[config.mk]
export PLATFORM = ihp-sg13g2
export DESIGN_NAME = musb_hazard_unit
export DESIGN_NICKNAME = d
export VERILOG_FILES = /design/src/rtl/musb_pkg.sv /design/src/rtl/musb_muldiv_sequencer.sv /design/src/rtl/musb_hazard_unit.sv
export SDC_FILE = /design/constraint.sdc
export NUM_CORES = 1
export LEC_CHECK = 0
export BUFFER_PORTS_ARGS = -buffer_cell sg13g2_buf_2
export CORE_AREA = 18 18 81 84
export DETAILED_ROUTE_END_ITERATION = 8
export DIE_AREA = 0 0 99 102
export PLACE_DENSITY = 0.84
export SLEW_MARGIN = 20
export SYNTH_ARGS = -nofsm -noshare
export SYNTH_HDL_FRONTEND = slang
export SYNTH_SLANG_ARGS = --single-unit
[constraint.sdc]
create_clock -name clk -period 1.1 [get_ports clk]
set_input_delay 0.165 -clock clk [delete_from_list [all_inputs] [get_ports clk]]
set_output_delay 0.165 -clock clk [all_outputs]
set_load 0.005 [all_outputs]
[src/rtl/musb_pkg.sv]
`default_nettype none
// +----------------------------------------------------------------------+
// | musb_pkg: shared encodings for the hazard unit and mult/div sequencer|
// | Revision: 1.0                                                        |
// +----------------------------------------------------------------------+
package musb_pkg;

  localparam logic [1:0] FWD_GPR = 2'd0;
  localparam logic [1:0] FWD_EX  = 2'd1;
  localparam logic [1:0] FWD_MEM = 2'd2;
  localparam logic [1:0] FWD_WB  = 2'd3;

  localparam int SEQ_CNT_W = 6;

  typedef enum logic [1:0] {
    SEQ_IDLE = 2'd0,
    SEQ_BUSY = 2'd1,
    SEQ_DONE = 2'd2
  } seq_state_t;

  // $0 is hardwired, so a producer writing it never creates a dependency.
  function automatic logic reg_match(input logic       uses,
                                     input logic [4:0] r,
                                     input logic       we,
                                     input logic [4:0] wa);
    return uses && (r != 5'd0) && we && (wa == r);
  endfunction

endpackage
`default_nettype wire

[src/rtl/musb_muldiv_sequencer.sv]
`default_nettype none
// +----------------------------------------------------------------------+
// | musb_muldiv_sequencer: holds EX for DIV_CYCLES cycles per mult/div   |
// | Revision: 1.0                                                        |
// +----------------------------------------------------------------------+
module musb_muldiv_sequencer
  import musb_pkg::*;
#(
  parameter int DIV_CYCLES = 32
) (
  input  logic clk,
  input  logic rst,
  input  logic start,
  input  logic hold,
  input  logic abort,
  output logic busy,
  output logic done,
  output logic seq_hold
);

  localparam logic [SEQ_CNT_W-1:0] c_LOAD = SEQ_CNT_W'(DIV_CYCLES - 2);

  seq_state_t             r_state;
  logic [SEQ_CNT_W-1:0]   r_cnt;

  // BUSY lasts c_LOAD cycles: leave it as the counter steps down to zero.
  always_ff @(posedge clk or negedge rst) begin
    if (!rst) begin
      r_state <= SEQ_IDLE;
      r_cnt   <= '0;
    end else if (abort) begin
      r_state <= SEQ_IDLE;
      r_cnt   <= '0;
    end else begin
      case (r_state)
        SEQ_IDLE: begin
          if (start && !hold) begin
            if (c_LOAD == '0) begin
              r_state <= SEQ_DONE;
            end else begin
              r_state <= SEQ_BUSY;
              r_cnt   <= c_LOAD;
            end
          end
        end
        SEQ_BUSY: begin
          if (!hold) begin
            r_cnt <= r_cnt - 1'b1;
            if (r_cnt == SEQ_CNT_W'(1)) begin
              r_state <= SEQ_DONE;
            end
          end
        end
        SEQ_DONE: r_state <= SEQ_IDLE;
        default:  r_state <= SEQ_IDLE;
      endcase
    end
  end

  assign busy     = (r_state == SEQ_BUSY);
  assign done     = (r_state == SEQ_DONE);
  assign seq_hold = ((r_state == SEQ_IDLE) && start) || busy;

endmodule
`default_nettype wire

[src/rtl/musb_hazard_unit.sv]
`default_nettype none
// +----------------------------------------------------------------------+
// | musb_hazard_unit: stall/flush/forwarding control for the pipeline.   |
// | MUSB_STALL_CNT_EN adds load-use and mult/div stall cycle counters.   |
// | Revision: 1.0                                                        |
// +----------------------------------------------------------------------+
module musb_hazard_unit
  import musb_pkg::*;
#(
  parameter int DIV_CYCLES = 32
) (
  input  logic        clk,
  input  logic        rst,
  input  logic [4:0]  id_rs,
  input  logic [4:0]  id_rt,
  input  logic        id_uses_rs,
  input  logic        id_uses_rt,
  input  logic [4:0]  ex_gpr_wa,
  input  logic        ex_gpr_we,
  input  logic        ex_mem_to_gpr_select,
  input  logic [4:0]  mem_gpr_wa,
  input  logic        mem_gpr_we,
  input  logic        mem_mem_to_gpr_select,
  input  logic [4:0]  wb_gpr_wa,
  input  logic        wb_gpr_we,
  input  logic        ex_muldiv_start,
  input  logic        if_mem_busy,
  input  logic        mem_mem_busy,
  input  logic        exc_request,
  output logic [1:0]  forward_id_rs,
  output logic [1:0]  forward_id_rt,
  output logic        if_stall,
  output logic        id_stall,
  output logic        ex_stall,
  output logic        mem_stall,
  output logic        wb_stall,
  output logic        if_flush,
  output logic        id_flush,
  output logic        ex_flush,
  output logic        mem_flush,
`ifdef MUSB_STALL_CNT_EN
  output logic [31:0] perf_load_use_cycles,
  output logic [31:0] perf_muldiv_cycles,
`endif
  output logic        muldiv_busy,
  output logic        muldiv_done
);

  logic w_ex_rs, w_ex_rt, w_mem_rs, w_mem_rt, w_wb_rs, w_wb_rt;
  logic w_flush_now, w_load_use, w_seq_hold, w_seq_hold_eff;
  logic r_exc_pending;

  assign w_ex_rs  = reg_match(id_uses_rs, id_rs, ex_gpr_we,  ex_gpr_wa);
  assign w_ex_rt  = reg_match(id_uses_rt, id_rt, ex_gpr_we,  ex_gpr_wa);
  assign w_mem_rs = reg_match(id_uses_rs, id_rs, mem_gpr_we, mem_gpr_wa);
  assign w_mem_rt = reg_match(id_uses_rt, id_rt, mem_gpr_we, mem_gpr_wa);
  assign w_wb_rs  = reg_match(id_uses_rs, id_rs, wb_gpr_we,  wb_gpr_wa);
  assign w_wb_rt  = reg_match(id_uses_rt, id_rt, wb_gpr_we,  wb_gpr_wa);

  always_comb begin
    forward_id_rs = FWD_GPR;
    if      (w_ex_rs)  forward_id_rs = FWD_EX;
    else if (w_mem_rs) forward_id_rs = FWD_MEM;
    else if (w_wb_rs)  forward_id_rs = FWD_WB;
    forward_id_rt = FWD_GPR;
    if      (w_ex_rt)  forward_id_rt = FWD_EX;
    else if (w_mem_rt) forward_id_rt = FWD_MEM;
    else if (w_wb_rt)  forward_id_rt = FWD_WB;
  end

  // An exception cannot flush while data memory is mid-transfer; it waits.
  assign w_flush_now = (exc_request | r_exc_pending) & ~mem_mem_busy;

  always_ff @(posedge clk or negedge rst) begin
    if (!rst) begin
      r_exc_pending <= 1'b0;
    end else if (w_flush_now) begin
      r_exc_pending <= 1'b0;
    end else if (exc_request && mem_mem_busy) begin
      r_exc_pending <= 1'b1;
    end
  end

  assign w_load_use = (((w_ex_rs | w_ex_rt) & ex_mem_to_gpr_select) |
                       ((w_mem_rs | w_mem_rt) & mem_mem_to_gpr_select)) & ~w_flush_now;

  musb_muldiv_sequencer #(
    .DIV_CYCLES (DIV_CYCLES)
  ) u_seq (
    .clk      (clk),
    .rst      (rst),
    .start    (ex_muldiv_start),
    .hold     (mem_mem_busy),
    .abort    (w_flush_now),
    .busy     (muldiv_busy),
    .done     (muldiv_done),
    .seq_hold (w_seq_hold)
  );

  assign w_seq_hold_eff = w_seq_hold & ~w_flush_now;

  // Reset forces every control output low even though the cascade is combinational.
  assign wb_stall  = 1'b0;
  assign mem_stall = rst & mem_mem_busy;
  assign ex_stall  = mem_stall | (rst & w_seq_hold_eff);
  assign id_stall  = ex_stall  | (rst & w_load_use);
  assign if_stall  = id_stall  | (rst & if_mem_busy);

  assign if_flush  = rst & w_flush_now;
  assign id_flush  = rst & w_flush_now;
  assign ex_flush  = rst & w_flush_now;
  assign mem_flush = rst & w_flush_now;

`ifdef MUSB_STALL_CNT_EN
  logic [31:0] r_perf_load_use;
  logic [31:0] r_perf_muldiv;

  always_ff @(posedge clk or negedge rst) begin
    if (!rst) begin
      r_perf_load_use <= '0;
      r_perf_muldiv   <= '0;
    end else begin
      if (w_load_use)     r_perf_load_use <= r_perf_load_use + 32'd1;
      if (w_seq_hold_eff) r_perf_muldiv   <= r_perf_muldiv + 32'd1;
    end
  end

  assign perf_load_use_cycles = r_perf_load_use;
  assign perf_muldiv_cycles   = r_perf_muldiv;
`endif

endmodule
`default_nettype wire

==> impl_metrics.yaml, run 1 <==
drt:
  vias_per_cell: 6.20
  drtAntennaViolNets: 0
  drtPass1Iterations: 4
  drtIter0Drc: 155
  wl_per_cell_um: 29.2
  wirelength_um: 5890
  drcViolationCount: 0
  dr_total_vias: 1252
grt:
  grt_pass1_wl_um: 9160
  grt_pass1_vias: 1340
  grt_max_degree: 9
  antenna_found_initial: 0
  grt.overflow.total: 0
  grt_use_total: 0.0826
floorplan:
  ioPinCount: 53
  initial_core_util: 0.449
  die_area_um2: 10100
  die_y_um: 102
  rows: 17
  nWellTaps: 0
  fp.dieW_um: 99
  core_area_um2: 4010
timing:
  min_period_over_period: 1.06
  drv_fanout: 0
  setup_violations: 6
  finClkSkew_ns: 0.0118
  drv_slew: 0
  min_period_ns: 1.16
  hold_viol_final: 0
  relSlewSlack: 0.923
  max_freq_mhz: 860
  tightest_slew_ns: 0.194
  rsz0062_at_grt: "true"
  fin_ws_ns: -0.0630
  setup_tns_ns: -0.245
placement:
  dp_hpwl_um: 4390
  io_buffers: 51
  gp_congestion: 0.653
  dp_cells: 193
cts:
  cts_tree: "built"
  htree_levels: 1
  cts_inserted_buffers: 3
  clkTransAtPathRegs_ns: 0.05
  clk_path_buf_depth: 2
  cts-root-buf: "buf_2"
  cts.sinks: 9
  clk_latency_ns: 0.17
status:
  status: "finished with violations"
  failed_checks: "setup timing"
layout:
  fill_cells: 180
  num_antenna_cells: 0
  nNetsFinal: 241
  final_common_cell: "buf_2"
  finalNonFillerCells: 202
  drive_gt1_frac: 0.361
  mostFrequentLayoutCells: "44 x buf_2, 24 x xor2_1, 18 x buf_1, 11 x a21oi_1, 10 x o21ai_1"
  area_delta_synth_final_pct: 53.4
worst_setup_path:
  arrival_ns: 1.00
  crit_family: "simple AND/OR/NAND/NOR gates"
  crit_buf_inv: 2
  crit_path_max_fanout: 3
  crit_path_max_incr_delay_ns: 0.18
  end_kind: "primary output"
  path_class: "primary input to primary output"
  cp_data_required_time_ns: 0.94
  regToRegSetupSlack_ns: 0.14
  cp_cell_sequence: "buf_16 -> xor2_1 -> nor4_2 -> nand4_1 -> nor2b_1 -> or2_1 -> buf_2"
  crit_slowest_cell: "nand4_1"
  cp-start-kind: "primary input"
power_and_ir_drop:
  irDropWorstVdd_uv: 1670
  power_density_nw_per_um2: 354
  leakage_nw: 105
yosys:
  syn_nets: 171
  syn_inst: 133
  synth_seq_cells: 9
  ys_seq_area_frac: 0.245
  yosys_warnings: 1
  netlist_area_um2: 1800
  yosysUniqueCellTypes: 26
  syn_area_per_cell_um2: 13.5
job:
  maxCapViolCount: 0
min_path:
  hp-class: "primary input to flop"
==> synthesized netlist by cell type <==
cell type / instances / area (um^2)
inv_1: 5 / 27.2
dfrbpq_1: 9 / 441
and2_1: 4 / 36.3
nor2b_1: 6 / 54.4
nand3b_1: 2 / 25.4
nand4_1: 5 / 54.4
a21o_1: 1 / 12.7
nor2_2: 1 / 10.9
xor2_1: 24 / 348
nor4_1: 6 / 65.3
xnor2_1: 6 / 87.1
nor4_2: 5 / 109
nand2b_1: 3 / 27.2
nor3_2: 1 / 16.3
inv_2: 1 / 7.26
nand3_1: 4 / 36.3
nor2_1: 5 / 36.3
tielo: 1 / 7.26
a21oi_1: 12 / 109
buf_1: 5 / 36.3
a21oi_2: 1 / 14.5
and4_1: 2 / 29.0
o21ai_1: 10 / 90.7
nand2_1: 8 / 58.1
or2_1: 4 / 36.3
and3_1: 2 / 25.4
==> through the flow <==
stage          setup WS [ns]   util  power [W]  hold slack (ns)  cell area, um^2
2_1_floorplan          0.169      -   0.000645            0.255             1800
3_3_place_gp         -0.0575  0.581   0.000768            0.284             2330
3_5_place_dp          -0.110  0.581   0.000781            0.312             2330
4_1_cts              -0.0218  0.677   0.000959            0.214             2710
5_1_grt               -0.126  0.689    0.00102            0.215             2760
6_report             -0.0630  0.689   0.000978            0.226             2760
==> worst reg2reg max path: stages (launching register included) <==
cell	delay (ns)
dfrbpq_2	0.24
inv_1	0.05
nor4_1	0.17
nand3_1	0.12
a21oi_1	0.12
and3_1	0.14
==> logic make-up after synthesis <==
| logic type | count (synthesis) | share of synthesized area |
|---|---|---|
| AND/OR/NAND/NOR | 58 | 0.344 |
| XOR/XNOR | 30 | 0.242 |
| AO/OA/AOI/OAI | 24 | 0.126 |
| buffers and inverters | 11 | 0.0393 |
| flip-flops | 9 | 0.245 |
| other | 1 | 0.00403 |
==> area by class of cell <==
class	count	area (um^2)	share of cell area
timing repair buffer	70	905	0.328
sequential	9	445	0.161
clock inverter	1	5.44	0.00197
multi-input combinational	112	1340	0.485
clock buffer	3	27.2	0.00985
inverter	6	34.5	0.0125
tie	1	7.26	0.00263
==> final timing paths <==
kind                                            start                      endpoint  depth (start not counted)
max in group asynchronous                         rst    u_seq.r_cnt[5]$_DFFE_PN0P_                          2
max reg2reg                u_seq.r_cnt[0]$_DFFE_PN0P_  u_seq.r_state[1]$_DFFE_PN0P_                          5
min                                      mem_mem_busy     r_exc_pending$_DFFE_PN0P_                          2
max                                     mem_gpr_wa[2]              forward_id_rt[0]                          7
min reg2reg                u_seq.r_cnt[5]$_DFFE_PN0P_    u_seq.r_cnt[5]$_DFFE_PN0P_                          2
min in group asynchronous                         rst  u_seq.r_state[0]$_DFFE_PN0P_                          2
==> timing repair <==
action | 4_1_cts | 5_1_grt
endpoints found under the setup margin | 5 | 13
setup buffers | 5 | 0
gates resized for setup | 26 | 6
hold buffers | 0 | 0
pin swaps | 20 | 1
==> per-layer routing <==
metal	GRT usage	routed length [um]	up-vias	part of all wire
Metal1	-	-	612	-
Metal2	0.201	2740	552	0.47
Metal4	0.0193	623	0	0.11
Metal5	0	0	-	0
Metal3	0.120	2520	88	0.43
==> state kept, by name, indices dropped and copies added, names as in the netlist <==
signal	flops
r_exc_pending	1
u_seq.r_cnt	6
u_seq.r_state	2
==> power by group <==
group          total (W)  switching, W  internal, W
sequential      0.000497     0.0000209     0.000476
clock           0.000131     0.0000744    0.0000570
combinational   0.000350      0.000160     0.000190
Power figures use the tool's default switching activity.
==> run 2, diff against run 1 <==
CELL_PAD_IN_SITES_DETAIL_PLACEMENT = 2   (was unset)
CELL_PAD_IN_SITES_GLOBAL_PLACEMENT = 2   (was unset)
CORE_AREA = unset   (was 18 18 81 84)
CORE_UTILIZATION = 28   (was unset)
DIE_AREA = unset   (was 0 0 99 102)
PLACE_DENSITY = 0.88   (was 0.84)
==> run 2 against run 1 <==
Compared with the run above:
- clock power grew 38%
- the flow still finishes with violations (setup timing)
- largest cell class unchanged
- die area grew 31%
- sequential power is essentially flat
- design area grew 0.59%
- utilization shrank 23 points
- critical endpoint unchanged
- power grew 6.7%
- sequential cell count is the same
- clock-buffer cell count is the same
- combinational power grew 4%
==> impl_metrics.yaml, run 2 (synthesis results as in run 1) <==
timing:
  rsz0062_at_grt: "true"
  drv_fanout: 0
  min_period_ns: 1.22
  whs_ns: 0.218
  relSlewSlack: 0.922
  hold_viol_final: 0
  tightest_slew_ns: 0.197
  min_period_over_period: 1.11
  drv_slew: 0
  finClkSkew_ns: 0.00139
  max_freq_mhz: 818
  setup_violations: 6
  setup_tns_ns: -0.510
  fin_ws_ns: -0.122
min_path:
  hold_end: "r_exc_pending$_DFFE_PN0P_"
  hp-class: "primary input to flop"
  holdPathStages: 2
  hp-start: "mem_mem_busy"
power_and_ir_drop:
  power_density_nw_per_um2: 375
  leakage_nw: 219
  irDropWorstVdd_uv: 2120
layout:
  top_regs: "u_seq.r_cnt: 6 flops, u_seq.r_state: 2 flops, r_exc_pending: 1 flops"
  largest_reg_flops: 6
  drive_gt1_frac: 0.367
  nNetsFinal: 246
  area_delta_synth_final_pct: 54.3
  final_util: 0.461
  mostFrequentLayoutCells: "44 x buf_2, 24 x xor2_1, 20 x buf_1, 11 x a21oi_1, 10 x o21ai_1"
  final_common_cell: "buf_2"
  regMostFlops: "u_seq.r_cnt"
  num_antenna_cells: 0
cts:
  clk_path_buf_depth: 2
  cts_tree: "built"
  clk_latency_ns: 0.17
  cts-root-buf: "buf_4"
  htree_levels: 1
  cts.sinks: 9
  cts_inserted_buffers: 3
  hold_buffers: 0
  clkTransAtPathRegs_ns: 0.04
drt:
  drtPass1Iterations: 4
  dr_total_vias: 1248
  wl_per_cell_um: 34.6
  drtIter0Drc: 100
  drtAntennaViolNets: 0
  vias_per_cell: 6.03
  wirelength_um: 7160
  drcViolationCount: 0
placement:
  dp_hpwl_um: 5330
  gp_congestion: 0.589
  dp_slack_ns: -0.125
  io_buffers: 51
worst_setup_path:
  r2r_end: "u_seq.r_state[1]$_DFFE_PN0P_"
  end_kind: "primary output"
  regToRegSetupSlack_ns: 0.09
  crit_path_max_fanout: 3
  ff2ff_path_depth: 5
  path_class: "primary input to primary output"
  cp-start-kind: "primary input"
  arrival_ns: 1.06
  cp_data_required_time_ns: 0.94
  rr_startpoint: "u_seq.r_cnt[0]$_DFFE_PN0P_"
grt:
  grt_use_total: 0.0676
  grt_max_degree: 9
  antenna_found_initial: 0
  grt_pass1_wl_um: 9990
  grt_pass1_vias: 1327
  grt.overflow.total: 0
job:
  maxCapViolCount: 0
floorplan:
  core_area_um2: 6020
  ioPinCount: 53
  die_y_um: 115
  fp.dieW_um: 115
  die_area_um2: 13300
  rows: 20
  nWellTaps: 0
  initial_core_util: 0.299
status:
  status: "finished with violations"
  failed_checks: "setup timing"
-- run 2: power breakdown --
part	internal, W	switching (W)
Clock	0.000103	0.0000784
Sequential	0.000478	0.0000209
Combinational	0.000186	0.000177
-- run 2: worst max path at each step --
| stage | endpoint | slack [ns] | start | cells past startpoint |
|---|---|---|---|---|
| finish | forward_id_rt[0] | -0.12 | mem_gpr_wa[2] | 7 |
| global route | forward_id_rt[1] | -0.20 | id_rt[2] | 8 |
| CTS | id_stall | -0.07 | mem_gpr_wa[3] | 7 |
| detailed placement | id_stall | -0.13 | id_rs[2] | 7 |
| global placement | id_stall | -0.05 | id_rs[2] | 7 |
| floorplan | forward_id_rs[0] | 0.17 | mem_gpr_wa[1] | 5 |
-- run 2: area by class of cell --
| class | instances | area, um^2 |
|---|---|---|
| fill | 408 | 3240 |
| clock buffer | 3 | 43.5 |
| clock inverter | 1 | 5.44 |
| inverter | 6 | 34.5 |
| timing repair buffer | 75 | 904 |
| multi-input combinational | 112 | 1340 |
| tie | 1 | 7.26 |
| sequential | 9 | 443 |
-- run 2: per-stage QoR --
step                instance area [um^2]  power [W]  instances
detailed placement                  2360   0.000797        197
finish                              2780    0.00104        207
global route                        2780    0.00110        207
floorplan                           1800   0.000645        133
CTS                                 2570    0.00100        201
global placement                    2360   0.000776        197
-- run 2: worst max-delay path, stage by stage --
cell and delay, ns:
buf_16 0.06, xor2_1 0.12, nor4_2 0.17, nand4_1 0.21, nor2b_2 0.14, or2_1 0.11, buf_2 0.08
-- run 2: per-layer routing --
metal | vias up | GRT usage | wire length (um)
Metal3 | 24 | 0.0917 | 2900
Metal1 | 614 | - | -
Metal4 | 0 | 0 | 218
Metal2 | 610 | 0.192 | 4030
Metal5 | - | 0 | 0
-- run 2: timing repair --
item                                    CTS  global route
hold endpoints to repair                  0             0
pin swaps                                20            11
setup buffers                             0             6
endpoints found under the setup margin    6            11
gates resized for setup                  16            17
